Note: the PDK is modified. The flow below ran on IHP SG13G2 with a modified .lib file, in which the cells' delays, pin capacitances and power were randomly rescaled. The results are therefore not those of the original IHP SG13G2. The other PDK files (.lef, .gds, wire RC) are unchanged.

<file path="src/rtl/stream_packer.sv">
// Narrow-to-wide AXI-stream packer: UNITS words per beat, lane 0 first.
// Optional per-lane keep output enabled by STREAM_PACKER_KEEP_EN.
module stream_packer #(
    parameter int                    DATA_WIDTH = 16,
    parameter int                    UNITS      = 4,
    parameter logic [DATA_WIDTH-1:0] PAD_VALUE  = '0
) (
    input  logic                        clk,
    input  logic                        rstn,
    input  logic                        l_valid,
    output logic                        l_rdy,
    input  logic [DATA_WIDTH-1:0]       d_in,
    input  logic                        T_last_in,
    input  logic                        r_rdy,
    output logic                        r_valid,
    output logic [DATA_WIDTH*UNITS-1:0] d_out,
    output logic                        T_last_out
`ifdef STREAM_PACKER_KEEP_EN
    ,
    output logic [UNITS-1:0]            k_out
`endif
);

    localparam int CW = (UNITS > 1) ? $clog2(UNITS) : 1;
    localparam logic [CW-1:0] LAST_LANE = CW'(UNITS - 1);

    typedef logic [UNITS-1:0][DATA_WIDTH-1:0] lanes_t;

    lanes_t        acc_q, acc_d;
    lanes_t        dout_q, dout_d;
    logic [CW-1:0] cnt_q, cnt_d;
    logic          rvalid_q, rvalid_d;
    logic          tlast_q, tlast_d;
    logic          accept;
    logic          complete;
`ifdef STREAM_PACKER_KEEP_EN
    logic [UNITS-1:0] keep_q, keep_d;
`endif

    always_comb begin
        l_rdy    = ~rvalid_q | r_rdy;
        accept   = l_valid & l_rdy;
        complete = accept & ((cnt_q == LAST_LANE) | T_last_in);

        acc_d    = acc_q;
        cnt_d    = cnt_q;
        dout_d   = dout_q;
        tlast_d  = tlast_q;
        rvalid_d = rvalid_q & ~r_rdy;
`ifdef STREAM_PACKER_KEEP_EN
        keep_d   = keep_q;
`endif

        if (complete) begin
            // Beat is built from the accumulator plus the word arriving now
            for (int i = 0; i < UNITS; i++) begin
                if (CW'(i) < cnt_q) begin
                    dout_d[i] = acc_q[i];
                end else if (CW'(i) == cnt_q) begin
                    dout_d[i] = d_in;
                end else begin
                    dout_d[i] = PAD_VALUE;
                end
`ifdef STREAM_PACKER_KEEP_EN
                keep_d[i] = (CW'(i) <= cnt_q);
`endif
            end
            acc_d    = {UNITS{PAD_VALUE}};
            cnt_d    = '0;
            tlast_d  = T_last_in;
            rvalid_d = 1'b1;
        end else if (accept) begin
            for (int i = 0; i < UNITS; i++) begin
                if (CW'(i) == cnt_q) begin
                    acc_d[i] = d_in;
                end
            end
            cnt_d = cnt_q + CW'(1);
        end
    end

    always_ff @(posedge clk) begin
        if (!rstn) begin
            acc_q    <= '0;
            cnt_q    <= '0;
            dout_q   <= '0;
            tlast_q  <= 1'b0;
            rvalid_q <= 1'b0;
`ifdef STREAM_PACKER_KEEP_EN
            keep_q   <= '0;
`endif
        end else begin
            acc_q    <= acc_d;
            cnt_q    <= cnt_d;
            dout_q   <= dout_d;
            tlast_q  <= tlast_d;
            rvalid_q <= rvalid_d;
`ifdef STREAM_PACKER_KEEP_EN
            keep_q   <= keep_d;
`endif
        end
    end

    assign r_valid    = rvalid_q;
    assign d_out      = dout_q;
    assign T_last_out = tlast_q;
`ifdef STREAM_PACKER_KEEP_EN
    assign k_out      = keep_q;
`endif

endmodule

</file>
<file path="config.mk">
export PLATFORM = ihp-sg13g2
export DESIGN_NAME = stream_packer
export DESIGN_NICKNAME = d
export VERILOG_FILES = /design/src/rtl/stream_packer.sv
export SDC_FILE = /design/constraint.sdc
export NUM_CORES = 1
export LEC_CHECK = 0
export ABC_AREA = 1
export BUFFER_PORTS_ARGS = -buffer_cell sg13g2_buf_2
export CORE_MARGIN = 25
export CORE_UTILIZATION = 55
export DETAILED_ROUTE_END_ITERATION = 8
export LIB_FILES = /design/modified/sg13g2_stdcell_typ_1p20V_25C.lib
export PLACE_DENSITY = 0.85
export SLEW_MARGIN = 20
export SYNTH_ARGS = -nofsm -noshare
export SYNTH_HDL_FRONTEND = slang
export SYNTH_SLANG_ARGS = --single-unit
</file>
<file path="constraint.sdc">
create_clock -name clk -period 2.05 [get_ports clk]
set_input_delay 0.1025 -clock clk [delete_from_list [all_inputs] [get_ports clk]]
set_output_delay 0.1025 -clock clk [all_outputs]
set_load 0.005 [all_outputs]
</file>
<file path="ihp-sg13g2_excerpts/config.mk">
# From ihp-sg13g2/config.mk (excerpt)
# The design's config.mk overrides what is set with ?=.
export DONT_USE_CELLS += \
sg13g2_lgcp_1 \
sg13g2_sighold \
sg13g2_slgcp_1 \
sg13g2_dfrbp_2
export IO_PLACER_V ?= Metal2
export IO_PLACER_H ?= Metal3
export CORE_MARGIN ?= 17.5
export PLACE_DENSITY ?= 0.65
export MIN_ROUTING_LAYER    ?= Metal2
export MAX_ROUTING_LAYER    ?= Metal5
</file>
<file path="ihp-sg13g2_excerpts/tech.lef">
# From ihp-sg13g2/lef/sg13g2_tech.lef (excerpt)
LAYER Metal2
  TYPE ROUTING ;
  DIRECTION VERTICAL ;
  PITCH 0.48 ;
  WIDTH 0.20 ;
END Metal2
LAYER Metal3
  TYPE ROUTING ;
  DIRECTION HORIZONTAL ;
  PITCH 0.42 ;
  WIDTH 0.20 ;
END Metal3
LAYER Metal4
  TYPE ROUTING ;
  DIRECTION VERTICAL ;
  PITCH 0.48 ;
  WIDTH 0.20 ;
END Metal4
LAYER Metal5
  TYPE ROUTING ;
  DIRECTION HORIZONTAL ;
  PITCH 0.42 ;
  WIDTH 0.20 ;
END Metal5
# From ihp-sg13g2/lef/sg13g2_stdcell.lef (excerpt)
SITE CoreSite
  CLASS CORE ;
  SIZE 0.48 BY 3.78 ;
END CoreSite
</file>
<file path="ihp-sg13g2_excerpts/setRC.tcl">
# From ihp-sg13g2/setRC.tcl (excerpt)
# kohm/um and pF/um, for estimates until the routed wires are extracted.
set_layer_rc -layer Metal2 -resistance 2.53519E-03 -capacitance 1.69121E-04
set_layer_rc -layer Metal3 -resistance 1.54329E-03 -capacitance 1.82832E-04
set_layer_rc -layer Metal4 -resistance 6.31424E-04 -capacitance 1.66454E-04
set_layer_rc -layer Metal5 -resistance 6.84051E-04 -capacitance 8.57431E-05
set_wire_rc -signal -resistance 2.07259E-03 -capacitance 1.73072E-04
set_wire_rc -clock -resistance 2.48603E-03 -capacitance 1.44812E-04
</file>
<file path="ihp-sg13g2_excerpts/modified/cells.lib">
/* modified .lib: these are not the original PDK's values */
/* An excerpt, not the whole library; the values are the modified ones that the flow read. It holds,
   for a selection of cell families, the type with the most total area after synthesis (run 1). Some
   cells of the worst setup path after synthesis (run 1) are included. Delay tables are given for
   some arcs of that path, cut to the rows and columns near its slews and loads. The other tables
   are samples, cut to their first index points. Other cells, attributes and tables are omitted. */
/* /design/modified/sg13g2_stdcell_typ_1p20V_25C.lib (modified) */
library (sg13g2_stdcell_typ_1p20V_25C) {
  delay_model : table_lookup;
  capacitive_load_unit (1,pf);
  leakage_power_unit : "1pW";
  time_unit : "1ns";
  voltage_unit : "1V";
  input_threshold_pct_fall : 50;
  input_threshold_pct_rise : 50;
  nom_voltage : 1.2;
  output_threshold_pct_fall : 50;
  output_threshold_pct_rise : 50;
  slew_lower_threshold_pct_fall : 20;
  slew_lower_threshold_pct_rise : 20;
  slew_upper_threshold_pct_fall : 80;
  slew_upper_threshold_pct_rise : 80;
  power_lut_template (POWER_7x7ds1) {
    variable_1 : input_transition_time;
    variable_2 : total_output_net_capacitance;
  }
  lu_table_template (TIMING_DELAY_7x7ds1) {
    variable_1 : input_net_transition;
    variable_2 : total_output_net_capacitance;
  }
  power_lut_template (passive_POWER_7x1ds1) {
    variable_1 : input_transition_time;
  }
  cell (sg13g2_a21oi_1) {
    area : 9.072;
    cell_leakage_power : 198.045;
    pin (Y) {
      direction : "output";
      function : "!((A1*A2)+B1)";
      max_capacitance : 0.3;
      timing () {
        related_pin : "A1";
        timing_sense : negative_unate;
        timing_type : combinational;
        cell_rise (TIMING_DELAY_7x7ds1) {
          index_1 ("0.0186, 0.0966, 0.174");
          index_2 ("0.001, 0.0234, 0.039");
          values ( \
            "0.0520703, 0.19836, 0.298297", \
            "0.0806391, 0.23439, 0.334797", \
            "0.0962776, 0.264682, 0.366367" \
          );
        }
      }
      internal_power () {
        related_pin : "B1";
        rise_power (POWER_7x7ds1) {
          index_1 ("0.0186, 0.0966, 0.174");
          index_2 ("0.001, 0.0234");
          values ( \
            "0.00216068, 0.00259179", \
            "0.00210341, 0.00235201", \
            "0.00225179, 0.00227825" \
          );
        }
      }
    }
    pin (A1) {
      direction : "input";
      capacitance : 0.00271253;
    }
    pin (A2) {
      direction : "input";
      capacitance : 0.00274454;
    }
    pin (B1) {
      direction : "input";
      capacitance : 0.00259046;
    }
  }
  cell (sg13g2_buf_1) {
    area : 7.2576;
    cell_leakage_power : 133.484;
    pin (X) {
      direction : "output";
      function : "A";
      max_capacitance : 0.3;
    }
    pin (A) {
      direction : "input";
      capacitance : 0.00205968;
    }
  }
  cell (sg13g2_buf_4) {
    area : 14.5152;
    pin (X) {
      direction : "output";
      function : "A";
      max_capacitance : 1.2;
      timing () {
        related_pin : "A";
        timing_sense : positive_unate;
        timing_type : combinational;
        cell_rise (TIMING_DELAY_7x7ds1) {
          index_1 ("0.0966, 0.174");
          index_2 ("0.001, 0.0936");
          values ( \
            "0.203737, 0.342731", \
            "0.257145, 0.400615" \
          );
        }
        cell_fall (TIMING_DELAY_7x7ds1) {
          index_1 ("0.0186, 0.0966, 0.174");
          index_2 ("0.001, 0.0936");
          values ( \
            "0.113025, 0.229229", \
            "0.18072, 0.29875", \
            "0.22539, 0.347196" \
          );
        }
      }
    }
    pin (A) {
      direction : "input";
      capacitance : 0.00336896;
    }
  }
  cell (sg13g2_dfrbpq_1) {
    area : 48.9888;
    cell_leakage_power : 668.776;
    pin (Q) {
      direction : "output";
      function : "IQ";
      max_capacitance : 0.3;
      timing () {
        related_pin : "CLK";
        timing_sense : non_unate;
        timing_type : rising_edge;
        cell_rise (TIMING_DELAY_7x7ds1) {
          index_1 ("0.0186, 0.0966");
          index_2 ("0.001, 0.0234, 0.039");
          values ( \
            "0.307935, 0.436465, 0.521798", \
            "0.38195, 0.511613, 0.597174" \
          );
        }
      }
    }
    pin (CLK) {
      direction : "input";
      capacitance : 0.00224344;
      internal_power () {
        rise_power (passive_POWER_7x1ds1) {
          index_1 ("0.0186, 0.0966");
          values ( \
            "0.00916884, 0.00884821" \
          );
        }
      }
    }
    pin (D) {
      direction : "input";
      capacitance : 0.00114989;
    }
    pin (RESET_B) {
      direction : "input";
      capacitance : 0.00412019;
    }
    ff (IQ,IQN) {
      clear : "RESET_B'";
      clocked_on : "CLK";
      next_state : "D";
    }
  }
  cell (sg13g2_inv_1) {
    area : 5.4432;
    cell_leakage_power : 151.208;
    pin (Y) {
      direction : "output";
      function : "!(A)";
      max_capacitance : 0.3;
      timing () {
        related_pin : "A";
        timing_sense : negative_unate;
        timing_type : combinational;
        cell_rise (TIMING_DELAY_7x7ds1) {
          index_1 ("0.0186, 0.0966");
          index_2 ("0.001, 0.0234");
          values ( \
            "0.0255002, 0.105272", \
            "0.0493934, 0.15795" \
          );
        }
      }
    }
    pin (A) {
      direction : "input";
      capacitance : 0.00289612;
    }
  }
  cell (sg13g2_nand2_1) {
    area : 7.2576;
    cell_leakage_power : 196.614;
    pin (Y) {
      direction : "output";
      function : "!(A*B)";
      max_capacitance : 0.3;
    }
    pin (A) {
      direction : "input";
      capacitance : 0.00274163;
    }
    pin (B) {
      direction : "input";
      capacitance : 0.00282921;
    }
  }
  cell (sg13g2_nand2_2) {
    area : 10.8864;
    pin (Y) {
      direction : "output";
      function : "!(A*B)";
      max_capacitance : 0.6;
      timing () {
        related_pin : "B";
        timing_sense : negative_unate;
        timing_type : combinational;
        cell_fall (TIMING_DELAY_7x7ds1) {
          index_1 ("0.0186, 0.0966, 0.174");
          index_2 ("0.001, 0.0468, 0.078");
          values ( \
            "0.0643964, 0.255715, 0.38338", \
            "0.110123, 0.326694, 0.455733", \
            "0.135794, 0.38727, 0.522156" \
          );
        }
      }
    }
    pin (A) {
      direction : "input";
      capacitance : 0.00531204;
    }
    pin (B) {
      direction : "input";
      capacitance : 0.00542747;
    }
  }
  cell (sg13g2_nor2_1) {
    area : 7.2576;
    cell_leakage_power : 121.068;
    pin (Y) {
      direction : "output";
      function : "!(A+B)";
      max_capacitance : 0.3;
      timing () {
        related_pin : "B";
        timing_sense : negative_unate;
        timing_type : combinational;
        cell_rise (TIMING_DELAY_7x7ds1) {
          index_1 ("0.0186, 0.0966");
          index_2 ("0.001, 0.0234");
          values ( \
            "0.0425324, 0.201461", \
            "0.069982, 0.243826" \
          );
        }
        cell_fall (TIMING_DELAY_7x7ds1) {
          index_1 ("0.0186, 0.0966, 0.174");
          index_2 ("0.001, 0.0234, 0.039");
          values ( \
            "0.0263264, 0.0884887, 0.129853", \
            "0.0518358, 0.143737, 0.188629", \
            "0.0654523, 0.184988, 0.237826" \
          );
        }
      }
      internal_power () {
        related_pin : "B";
        rise_power (POWER_7x7ds1) {
          index_1 ("0.0186, 0.0966");
          index_2 ("0.001, 0.0234");
          values ( \
            "0.00133116, 0.00158014", \
            "0.00128145, 0.00142919" \
          );
        }
      }
    }
    pin (A) {
      direction : "input";
      capacitance : 0.00325353;
    }
    pin (B) {
      direction : "input";
      capacitance : 0.00312339;
    }
  }
  cell (sg13g2_tiehi) {
    area : 7.2576;
    cell_leakage_power : 130.068;
    pin (L_HI) {
      direction : "output";
      function : "1";
    }
  }
  cell (sg13g2_xnor2_1) {
    area : 14.5152;
    cell_leakage_power : 311.627;
    pin (Y) {
      direction : "output";
      function : "!(A^B)";
      max_capacitance : 0.3;
      timing () {
        related_pin : "A";
        timing_sense : non_unate;
        timing_type : combinational;
        cell_rise (TIMING_DELAY_7x7ds1) {
          index_1 ("0.0186, 0.0966");
          index_2 ("0.001, 0.0234, 0.039");
          values ( \
            "0.104984, 0.359781, 0.53335", \
            "0.15814, 0.421865, 0.596136" \
          );
        }
      }
    }
    pin (A) {
      direction : "input";
      capacitance : 0.00460987;
    }
    pin (B) {
      direction : "input";
      capacitance : 0.00417241;
    }
  }
}
</file>
The following results are with the modified .lib, not the original.
* Word level (Yosys, flattened, before mapping)
Index checks and enable logic that the tools add are counted.
** Word-level totals
- Bits in registers :: 116
- Input bits :: 21
- Output and inout bits :: 67
- Word-level logic and storage cells :: 39
** Operators by class
- $add $sub $neg :: 1
- Order comparisons :: 3
- Eq/ne operators :: 4
- Muxes and demuxes :: 8
- Bitwise logic cells :: 8
- Reductions and logical operators :: 5
** Operators by type and width (number)
- 16-bit 2-to-1 mux :: 7
- 2-bit AND reduction :: 3
- 2-bit equality test (first input constant) :: 2
- 1-bit by 2-bit less-than comparator with 1-bit output (first input constant) :: 2
- 1-bit bitwise AND :: 3
- 1-bit inverter :: 3
- 2-bit by 1-bit adder with 2-bit output (second input constant) :: 1
- 1-bit by 2-bit equality test with 1-bit output (first input constant) :: 1
- 2-bit equality test (second input constant) :: 1
- 2-bit logical NOT :: 1
- 2-bit less-than comparator (first input constant) :: 1
- 1-bit bitwise OR :: 2
- 2-bit OR reduction :: 1
- 1-bit 2-to-1 mux :: 1

* Logic depth before layout (Yosys ltp)
Gate-level depths: netlist (run 1).
- Word-level depth :: 5
- Depth in mapped cells :: 9
- Depth with buffers taken out :: 6

* Least setup slack after synthesis (run 1)
OpenSTA, ideal clock, no wires.
- Kind :: flip-flop to flip-flop
- Start point :: register cnt_q[0]
- End point :: register dout_q, in the netlist d_out[45]
- Setup time :: 0.242 ns
- Arrival time :: 1.408 ns
- Required time :: 1.808 ns
- Slack :: 0.401 ns
- Stages on the path, launching flop included :: 9
- Buffers on the path :: 2
- Period minus slack after synthesis :: 1.649 ns
- Cell sequence :: dfrbpq_1 buf_4 nand2_2 buf_4 nor2_1 nor2_1 inv_1 nor2_1 nor2_1
** Between the ends
- Word-level cells in the longest chain between the ends :: 3
- Elaborated cells on any way between the ends :: 7
- Those cells by class :: order compare: 1; eq/ne: 2; mux: 2; bitwise: 2
** Ends and longest elaborated chain
- from (decl) :: RTL line 31 : logic [CW-1:0] cnt_q, cnt_d;
- from (signal assigned) :: RTL line 94 : cnt_q <= cnt_d;
- 2-bit equality test, on equally long branches :: RTL line 59, 43
- 16-bit 2-to-1 mux or 1-bit bitwise OR (tied branches) :: RTL line 59, 43
- 16-bit 2-to-1 mux or 1-bit bitwise AND (tied branches) :: RTL line 57, 43
- to (signal assigned) :: RTL line 95 : dout_q <= dout_d;
- to (decl) :: RTL line 30 : lanes_t dout_q, dout_d;
Several ways; a longest one is shown, not always the timed one.
A chain may end at the register's enable or synchronous reset.

* Worst setup path in the final report (run 1)
- Start point :: register rvalid_q, in the netlist r_valid
- End point :: register dout_q, in the netlist d_out[13]
** Between the ends
- Word-level cells in the longest chain between the ends :: 4
** Ends and longest elaborated chain
- from (decl) :: RTL line 32 : logic rvalid_q, rvalid_d;
- from (signal assigned) :: RTL line 97 : rvalid_q <= rvalid_d;
- 1-bit inverter :: RTL line 41 : l_rdy = ~rvalid_q | r_rdy;
- 1-bit bitwise OR :: RTL line 41
- 1-bit bitwise AND :: RTL line 42 : accept = l_valid & l_rdy;
- 1-bit bitwise AND :: RTL line 43 : complete = accept & ((cnt_q == LAST_LANE) | T_last_in);
Every way passes these cells.

* Cells and area after synthesis (run 1), for the excerpt's cell types
** Instances and area
- dfrbpq_1 :: number 116, total area 5682.7 µm²
- a21oi_1 :: number 181, total area 1642.0 µm²
- nor2_1 :: number 198, total area 1437.0 µm²
- inv_1 :: number 165, total area 898.1 µm²
- buf_1 :: number 37, total area 268.5 µm²
- nand2_1 :: number 16, total area 116.1 µm²
- buf_4 :: number 7, total area 101.6 µm²
- nand2_2 :: number 3, total area 32.7 µm²
- xnor2_1 :: number 1, total area 14.5 µm²
- tiehi :: number 1, total area 7.3 µm²
- types not in the excerpt (9) :: number 136, total area 1392.9 µm²
- all cells :: number 861, total area 11593.4 µm²

* Worst setup path after synthesis (run 1), arc by arc
OpenSTA, ideal clock, no wires.
** Launch
- Kind :: flip-flop to flip-flop
- Launch clock arrival :: 0.0000 ns
** Arcs
- dfrbpq_1 :: timing arc CLK -> Q, edge in and out rise -> rise, input transition 0.0000 ns, fanout 4, load 0.0154 pF, arc delay 0.3727 ns
- buf_4 :: timing arc A -> X, edge in and out rise -> rise, input transition 0.1427 ns, fanout 10, load 0.0362 pF, arc delay 0.2893 ns
- nand2_2 :: timing arc B -> Y, edge in and out rise -> fall, input transition 0.1030 ns, fanout 7, load 0.0215 pF, arc delay 0.2104 ns
- buf_4 :: timing arc A -> X, edge in and out fall -> fall, input transition 0.1561 ns, fanout 10, load 0.0304 pF, arc delay 0.2535 ns
- nor2_1 :: timing arc B -> Y, edge in and out fall -> rise, input transition 0.0769 ns, fanout 1, load 0.0032 pF, arc delay 0.0798 ns
- nor2_1 :: timing arc B -> Y, edge in and out rise -> fall, input transition 0.0678 ns, fanout 1, load 0.0028 pF, arc delay 0.0491 ns
- inv_1 :: timing arc A -> Y, edge in and out fall -> rise, input transition 0.0484 ns, fanout 1, load 0.0032 pF, arc delay 0.0436 ns
- nor2_1 :: timing arc B -> Y, edge in and out rise -> fall, input transition 0.0340 ns, fanout 1, load 0.0033 pF, arc delay 0.0383 ns
- nor2_1 :: timing arc A -> Y, edge in and out fall -> rise, input transition 0.0727 ns, fanout 1, load 0.0011 pF, arc delay 0.0711 ns
** End of the path
- Arrival time :: 1.4078 ns
- Required time :: 1.8083 ns
- Slack :: 0.4006 ns

The following results are with the modified .lib, not the original.
==> results.yml, run 1 <==
worst_setup_path:
  worstPathRequired_ns: 2.53
  ff2ff_path_depth: 8
  cp.arrival_ns: 2.47
  critPathLaunchType: "flop"
  reg2reg_from: "r_valid"
  cp-end-kind: "flop"
  startpoint: "r_valid"
  cp_max_fo: 8
  r2r_slack_ns: 0.06
  crit_type: "reg2reg"
  rr_endpoint: "d_out[13]"
sta:
  finalSetupViolCount: 0
  finalMaxSlewViolations: 0
  fmax_mhz: 502
  rsz0062_at_grt: "false"
  tightest_slew_ns: 0.305
  holdWs_ns: 0.108
  maxSlewHeadroom_pct: 87.8
  period_share_pct: 97.2
  setup_tns_ns: 0
  min_period_ns: 1.99
  fin_skew_ns: 0.0123
  drv_fanout: 1
  hold_violations: 0
flow_run:
  maxCapViolations: 0
global_routing:
  grt_max_degree: 17
  metal3_usage_pct: 14.5
  overflow: 0
  grt_pass1_wl_um: 39800
  antenna_found_initial: 0
  busiest_layer: "Metal2"
  grt_usage_pct: 8.93
  grtUsagemetal4_pct: 0.103
  grt_pass1_vias: 6090
  metal2_usage_pct: 21.9
pwr:
  power.density_mw_per_mm2: 396
  power.leakage_nw: 828
  irDropWorstVdd_v: 0.00784
logic_synthesis:
  synthFlopType: "dfrbpq_1"
  synthXorXnorAreaFrac_pct: 0.125
  synthCells: 861
  synthMuxAreaShare_pct: 0
  yosys.area_share.simple_pct: 20.7
  synth_compound_area_share_pct: 15.8
  ys_seq_area_share_pct: 49.0
  netlist_area_mm2: 0.0116
  synth_area_per_cell_um2: 13.5
  synth_cell_types: 19
  synth_comb_area_leader: "simple AND/OR/NAND/NOR gates"
  yosys_warnings: 1
  synth-seq-cells: 116
routing:
  routedWlPerCell_um: 21.7
  dr.first_iter.drc_count: 344
  ant_nets: 0
  drcViolationCount: 0
  totalWireLength_um: 25500
  route.vias.total: 6049
  drt_first_pass_iters: 4
  via_per_inst: 5.16
cts:
  cts_buffer_depth: 3
  worstSkewPairLatency_ns: 0.72
  cts_tree: "built"
  clock_sinks: 116
  cts_buffers: 49
  clk_pin_slew_worst_paths_ns: 0.05
  cts-root-buf: "buf_8"
  cts_max_level: 5
finish:
  synthToLayoutAreaGrowth_pct: 32.8
  design_area_mm2: 0.0154
  drive_above_1_share_pct: 17.0
  fin_cells: 1173
  insertedDiodeCount: 0
  fin_util_pct: 74.2
  nets: 1184
floorplan:
  design.core.area_mm2: 0.0208
  floorplan.die_area_mm2: 0.0381
  rows: 38
  tapCellCount: 0
  ios: 88
  dieWidth_um: 195
  die_h_um: 195
  initial_core_util_pct: 55.9
status:
  status: "complete, but fails checks"
  violations: "max-fanout violations"
placement:
  io_buffers: 87
  hpwl_um: 18000
  dpl_cell_area_mm2: 0.0134
  routabilityCongestion: 0.515
  dp_cells: 1092
hold_path:
  hold_class: "in2reg"
  hp-start: "l_valid"
  hold_path_end: "d_out[36]"
  whs_path_depth: 8
[synthesized netlist by cell type (7+ instances only)]
cell	number	area, µm²
inv_1	165	898
buf_1	37	269
dfrbpq_1	116	5680
a21oi_1	181	1640
buf_8	8	189
nor3_1	16	145
nand2_1	16	116
buf_2	19	172
nor2_1	198	1440
a22oi_1	16	174
buf_4	7	102
nor2b_1	66	599
[stage by stage]
stage	power, mW	worst slack [ns]
final	6.10	0.0577
after global routing	6.30	0.00165
after CTS	6.09	0.00718
after detailed placement	3.16	0.0676
after global placement	3.15	0.101
after floorplan	2.98	0.401
[area by class of cell]
class | instances | area [µm²]
flip-flops and latches | 116 | 5690
fillers | 934 | 5360
multi-input cells | 504 | 4250
repair buffers | 207 | 2080
clock buffers | 61 | 1610
inverters | 169 | 927
tie cells | 116 | 842
[kinds of logic after synthesis]
kind of cell           Yosys count
AND/OR/NAND/NOR                305
buffers and inverters          240
other                            1
flip-flops                     116
AO/OA/AOI/OAI                  198
XOR/XNOR                         1
[how the worst max path moves through the flow]
| stage | to | slack, ns | cells past startpoint |
|---|---|---|---|
| floorplan | d_out[45] | 0.40 | 8 |
| global placement | d_out[58] | 0.10 | 7 |
| detailed placement | d_out[22] | 0.07 | 7 |
| CTS | d_out[35] | 0.007 | 8 |
| global route | d_out[13] | 0.002 | 8 |
| finish | d_out[13] | 0.06 | 8 |
[sequential cells by signal, summed over array words and instances, names as in the netlist]
name,count
d_out,64
acc_q,48
cnt_q,2
T_last_out,1
r_valid,1
[report_power, final]
group / internal [mW] / switching [mW] / total (mW)
sequential: 2.63 / 0.0287 / 2.66
clock: 2.08 / 0.855 / 2.93
combinational: 0.191 / 0.318 / 0.510
[critical path, stage by stage, from the launching register on]
cell and delay (ns):
dfrbpq_1 0.38, a21oi_2 0.13, buf_8 0.20, buf_1 0.29, buf_2 0.35, a21oi_1 0.12, nor2b_1 0.13, inv_1 0.09
nor2_1 0.06
[timing repair]
item	in CTS	in global routing
hold endpoints to repair	90	0
hold buffers	19	0
setup buffers	0	1
setup endpoints to repair	0	71
gates resized for setup	0	19
[placed cells by master, fill, tap and decap left out]
cell           instances
buf_4                  4
buf_2                119
a21oi_1              181
buf_16                16
a21oi_2                1
dfrbpq_2               2
dlygate4sd3_1         19
tiehi                116
nor2_1               198
nand2_1               16
inv_1                165
buf_1                 66
nor2b_2                3
inv_2                  4
buf_8                 44
nor2b_1               66
dfrbpq_1             114
a22oi_1               16
nand2_2                3
xnor2_1                1
nor3_1                16
nor2_2                 3
[per-layer routing]
metal   share of wire (%)  up-vias  wire length, µm
Metal5                  0        -                0
Metal4                3.6        0              911
Metal3                 45      154            11500
Metal2                 51     2682            13100
Metal1                  -     3213                -
(Power assumes the default switching activity.)
==> run 2: changes to the inputs <==
--- a/config.mk
+++ b/config.mk
@@ -11,7 +11,7 @@
 export CORE_UTILIZATION = 55
 export DETAILED_ROUTE_END_ITERATION = 8
 export LIB_FILES = /design/modified/sg13g2_stdcell_typ_1p20V_25C.lib
-export PLACE_DENSITY = 0.85
+export PLACE_DENSITY_LB_ADDON = 0.12
 export SLEW_MARGIN = 20
 export SYNTH_ARGS = -nofsm -noshare
 export SYNTH_HDL_FRONTEND = slang
The following results are with the modified .lib, not the original.
==> run 2 against run 1 <==
Compared with the run above:
- the run still ends with max-fanout violations unresolved
- count of clock-buffer cells in the layout unchanged
- critical endpoint is now d_out[5]
- setup slack improved by 0.017 ns
- die area unchanged
- hold slack got worse by 0.0089 ns
- cell area increased by 0.44%
- maximum frequency increased by 0.85%
- sequential share of layout area decreased by 0.17 points
- cell count increased by 0.17%
- largest cell class unchanged
==> results.yml, run 2 (synthesis gave the netlist of run 1 again) <==
placement:
  dpl_cell_area_mm2: 0.0134
  io_buffers: 87
  routabilityCongestion: 0.524
  hpwl_um: 17900
  dp_worst_setup_slack_ns: -0.126
routing:
  routedWlPerCell_um: 20.6
  drt_first_pass_iters: 4
  ant_nets: 0
  route.vias.total: 5737
  via_per_inst: 4.88
  dr.first_iter.drc_count: 242
  totalWireLength_um: 24200
  drcViolationCount: 0
sta:
  setup_tns_ns: 0
  tightest_slew_ns: 0.303
  finalMaxSlewViolations: 0
  finalSetupViolCount: 0
  fin_skew_ns: 0.00978
  min_period_ns: 1.98
  fmax_mhz: 506
  maxSlewHeadroom_pct: 87.9
  setup_ws_ns: 0.0745
  holdWs_ns: 0.0987
  rsz0062_at_grt: "true"
  drv_fanout: 1
  period_share_pct: 96.4
  hold_violations: 0
floorplan:
  ios: 88
  tapCellCount: 0
  rows: 38
  die_h_um: 195
  dieWidth_um: 195
  floorplan.die_area_mm2: 0.0381
  design.core.area_mm2: 0.0208
  initial_core_util_pct: 55.9
finish:
  regArea_mm2: 0.00568
  design_area_mm2: 0.0155
  final_common_cell: "nor2_1"
  nets: 1186
  largest_reg_flops: 64
  insertedDiodeCount: 0
  synthToLayoutAreaGrowth_pct: 33.3
  n_fill_cell: 971
  multi_input_area_mm2: 0.00425
  drive_above_1_share_pct: 17.4
  final_cell_mix: "nor2_1, a21oi_1, inv_1"
cts:
  cts_tree: "built"
  cts_buffer_depth: 3
  cts-root-buf: "buf_8"
  cts_max_level: 5
  clock_sinks: 116
  cts_buffers: 49
  worstSkewPairLatency_ns: 0.71
  clk_pin_slew_worst_paths_ns: 0.04
pwr:
  irDropWorstVdd_v: 0.0107
  comb_power_share_pct: 8.4
  seq_power_share_pct: 43.8
  power_switching_mw: 1.16
  swShare_pct: 19.1
  power.density_mw_per_mm2: 392
  power.leakage_nw: 797
  clock_power_share_pct: 47.8
  p_int_mw: 4.90
worst_setup_path:
  r2r_slack_ns: 0.07
  crit_type: "reg2reg"
  crit_top_cell: "buf_1"
  critPathLaunchType: "flop"
  cp_slowest_stage_delay_ns: 0.40
  worst_path_max_delay_cell: "buf_1"
  cp-end-kind: "flop"
  cp_max_fo: 8
  worstPathRequired_ns: 2.53
  cp.arrival_ns: 2.45
  path_cells: "a21oi_2 > buf_1 > buf_1 > a21oi_1 > nor2b_1 > inv_1 > nor2_1"
global_routing:
  grt_pass1_wl_um: 38000
  grt_pass1_vias: 5964
  grt_usage_pct: 8.49
  overflow: 0
  grt_max_degree: 17
  antenna_found_initial: 0
flow_run:
  maxCapViolations: 0
hold_path:
  hold_class: "in2reg"
status:
  status: "complete, but fails checks"
  violations: "max-fanout violations"
[run 2: timing repair]
item                                    4_1_cts  5_1_grt
hold buffers                                 19        0
endpoints found under the setup margin       23       66
resized for setup                             3       22
setup buffers                                 0        2
hold endpoints to repair                     93        0
pin swaps                                     0        1
[run 2: path summary, 6_finish.rpt]
path | startpoint | end | depth (start not counted)
worst max-delay path | r_valid | d_out[5] | 7
worst min register to register | d_out[56] | d_out[56] | 2
worst max register to register | r_valid | d_out[5] | 7
worst min-delay path | l_valid | acc_q[5] | 7
[run 2: area by class of cell]
type	instances	share of cell area, %
Multi-Input combinational cell	504	27.5
Inverter	169	6.00
Clock buffer	61	10.4
Sequential cell	116	36.8
Timing Repair Buffer	209	13.8
Tie cell	116	5.45
[run 2: through the flow]
stage / instances / power [mW] / util (%)
floorplan: 976 / 2.98 / -
global placement: 1092 / 3.16 / 64.7
detailed placement: 1093 / 3.16 / 64.7
CTS: 1173 / 6.07 / 74.1
global route: 1175 / 6.29 / 74.5
finish: 1175 / 6.06 / 74.5
[run 2: power by group through the flow]
stage / Clock [mW] / Sequential [mW] / Combinational [mW]
6_report: 2.90 / 2.66 / 0.509
4_1_cts: 2.92 / 2.66 / 0.499
3_3_place_gp: 0 / 2.69 / 0.468
3_5_place_dp: 0 / 2.69 / 0.473
2_1_floorplan: 0 / 2.69 / 0.298
5_1_grt: 3.06 / 2.66 / 0.579
[run 2: critical path: cells and delay by family (launching register included)]
kind                   cells  cell delay (ns)
AOI/OAI and AO/OA          2             0.35
buffers and inverters      3             0.86
DFF                        1             0.39
and+or+nand+nor            2             0.16
[run 2: metal layers]
metal	share of wire (%)	GRT usage [%]	wire length [µm]
Metal2	48	19.4	11500
Metal3	48	14.9	11700
Metal4	4.0	0.172	973
Metal5	0	0	0
==> run 3: changes to the inputs <==
--- a/config.mk
+++ b/config.mk
@@ -8,7 +8,7 @@
 export ABC_AREA = 1
 export BUFFER_PORTS_ARGS = -buffer_cell sg13g2_buf_2
 export CORE_MARGIN = 25
-export CORE_UTILIZATION = 55
+export CORE_UTILIZATION = 53
 export DETAILED_ROUTE_END_ITERATION = 8
 export LIB_FILES = /design/modified/sg13g2_stdcell_typ_1p20V_25C.lib
 export PLACE_DENSITY_LB_ADDON = 0.12
==> constraint.sdc (replaced) <==
create_clock -name clk -period 1.6 [get_ports clk]
set_input_delay 0.08 -clock clk [delete_from_list [all_inputs] [get_ports clk]]
set_output_delay 0.08 -clock clk [all_outputs]
set_load 0.005 [all_outputs]
The following results are with the modified .lib, not the original.
==> run 3 against run 2 <==
Compared with the run above:
- via count up 13%
- the run ends with max-fanout violations, negative setup slack unresolved
- setup slack worse by 0.33 ns
- combinational power up 98%
- highest routed layer is now Metal5
- sequential share of layout area down 5.4 points
- core utilization up 11 points
- register-to-register slack worse by 0.33 ns
- cell area up 17%
- die area up 2.8%
- clock power up 30%
- wire length up 24%
- non-clock buffer count up 47
==> results.yml, run 3 (synthesis gave the netlist of run 1 again) <==
placement:
  dp_worst_setup_slack_ns: -0.440
  io_buffers: 87
  hpwl_um: 18600
  dpl_cell_area_mm2: 0.0139
  routabilityCongestion: 0.526
sta:
  maxSlewHeadroom_pct: 82.7
  drv_fanout: 1
  fin_skew_ns: 0.0112
  rsz0062_at_grt: "true"
  tightest_slew_ns: 0.433
  finalMaxSlewViolations: 0
  fmax_mhz: 539
  finalSetupViolCount: 118
  setup_ws_ns: -0.255
  setup_tns_ns: -19.48
  holdWs_ns: 0.0610
  hold_violations: 0
  min_period_ns: 1.86
  period_share_pct: 116
worst_setup_path:
  crit_family: "buffers and inverters"
  path_depth: 7
  path_cells: "a21oi_2 > inv_4 > nand2_2 > buf_8 > buf_1 > nor2b_1 > nor2_1"
  worstPathRequired_ns: 2.09
  cp_max_fo: 7
  critPathLaunchType: "flop"
  cp_slowest_stage_delay_ns: 0.48
  ff2ff_path_depth: 7
  cp.arrival_ns: 2.34
  cp-end-kind: "flop"
  crit_type: "reg2reg"
  path_buf_inv: 3
  worst_path_max_delay_cell: "dfrbpq_2"
routing:
  drt_first_pass_iters: 4
  route.vias.total: 6503
  routedWlPerCell_um: 24.6
  drcViolationCount: 0
  dr.first_iter.drc_count: 407
  ant_nets: 0
  via_per_inst: 5.32
  totalWireLength_um: 30000
status:
  violations: "max-fanout violations, negative setup slack"
  status: "complete, but fails checks"
finish:
  nets: 1233
  drive_above_1_share_pct: 38.5
  multi_input_area_mm2: 0.00511
  largest_reg_flops: 64
  synthToLayoutAreaGrowth_pct: 56.3
  insertedDiodeCount: 0
  n_fill_cell: 688
  fin_util_pct: 85.6
  final_cell_mix: "inv_1, buf_2, tiehi"
  final_common_cell: "inv_1"
  regArea_mm2: 0.00569
  design_area_mm2: 0.0181
floorplan:
  die_h_um: 198
  rows: 38
  ios: 88
  initial_core_util_pct: 54.8
  design.core.area_mm2: 0.0212
  floorplan.die_area_mm2: 0.0392
  tapCellCount: 0
  dieWidth_um: 198
cts:
  cts-root-buf: "buf_8"
  cts_max_level: 5
  clk_pin_slew_worst_paths_ns: 0.05
  worstSkewPairLatency_ns: 0.72
  cts_buffer_depth: 3
  cts_buffers: 49
  cts_tree: "built"
  clock_sinks: 116
hold_path:
  whs_path_depth: 6
  hold_class: "in2reg"
flow_run:
  maxCapViolations: 0
global_routing:
  grt_pass1_wl_um: 41600
  overflow: 0
  grt_usage_pct: 9.23
  grt_max_degree: 17
  antenna_found_initial: 0
  grt_pass1_vias: 6373
pwr:
  power.leakage_nw: 628
  irDropWorstVdd_v: 0.0203
  power.density_mw_per_mm2: 451
[run 3: metal layers]
layer / track usage, % / routed length (µm) / part of all wire (%) / vias up
Metal1: - / - / - / 3333
Metal4: 0.0565 / 1220 / 4.0 / 4
Metal5: 0 / 27 / 0.090 / -
Metal2: 21.7 / 15600 / 52 / 2976
Metal3: 15.7 / 13200 / 44 / 190
[run 3: timing repair]
item,CTS,global route
pin swaps,19,54
hold endpoints to repair,100,0
gates cloned,0,0
hold buffers,19,0
setup buffers,12,17
setup endpoints to repair,118,118
gates resized for setup,146,200
[run 3: worst paths after layout]
| check | from | endpoint | slack (ns) |
|---|---|---|---|
| hold reg to reg | d_out[50] | d_out[50] | 0.53 |
| setup / recovery | cnt_q[0] | d_out[0] | -0.26 |
| hold / removal | rstn | d_out[37] | 0.06 |
| setup reg to reg | cnt_q[0] | d_out[0] | -0.26 |
[run 3: tightest hold or removal path: cells and delay by family]
family	cells	cell delay [ns]
simple gates	2	0.13
buf+inv	4	0.51
[run 3: where the power goes]
part / switching, mW / total (mW) / internal [mW]
Combinational: 0.533 / 1.01 / 0.471
Sequential: 0.0399 / 3.41 / 3.37
Clock: 1.10 / 3.76 / 2.66
[run 3: per-stage QoR]
stage          std cells  power [mW]
2_1_floorplan        976        3.83
3_3_place_gp        1112        4.10
3_5_place_dp        1116        4.11
4_1_cts             1207        7.96
5_1_grt             1222        8.45
6_report            1222        8.17
[run 3: final cells by class]
type	count	share of cell area (%)
clock buffer	61	8.90
inverter	169	5.39
multi-input combinational	504	28.2
sequential	116	31.4
tie	116	4.65
timing repair buffer	256	21.5
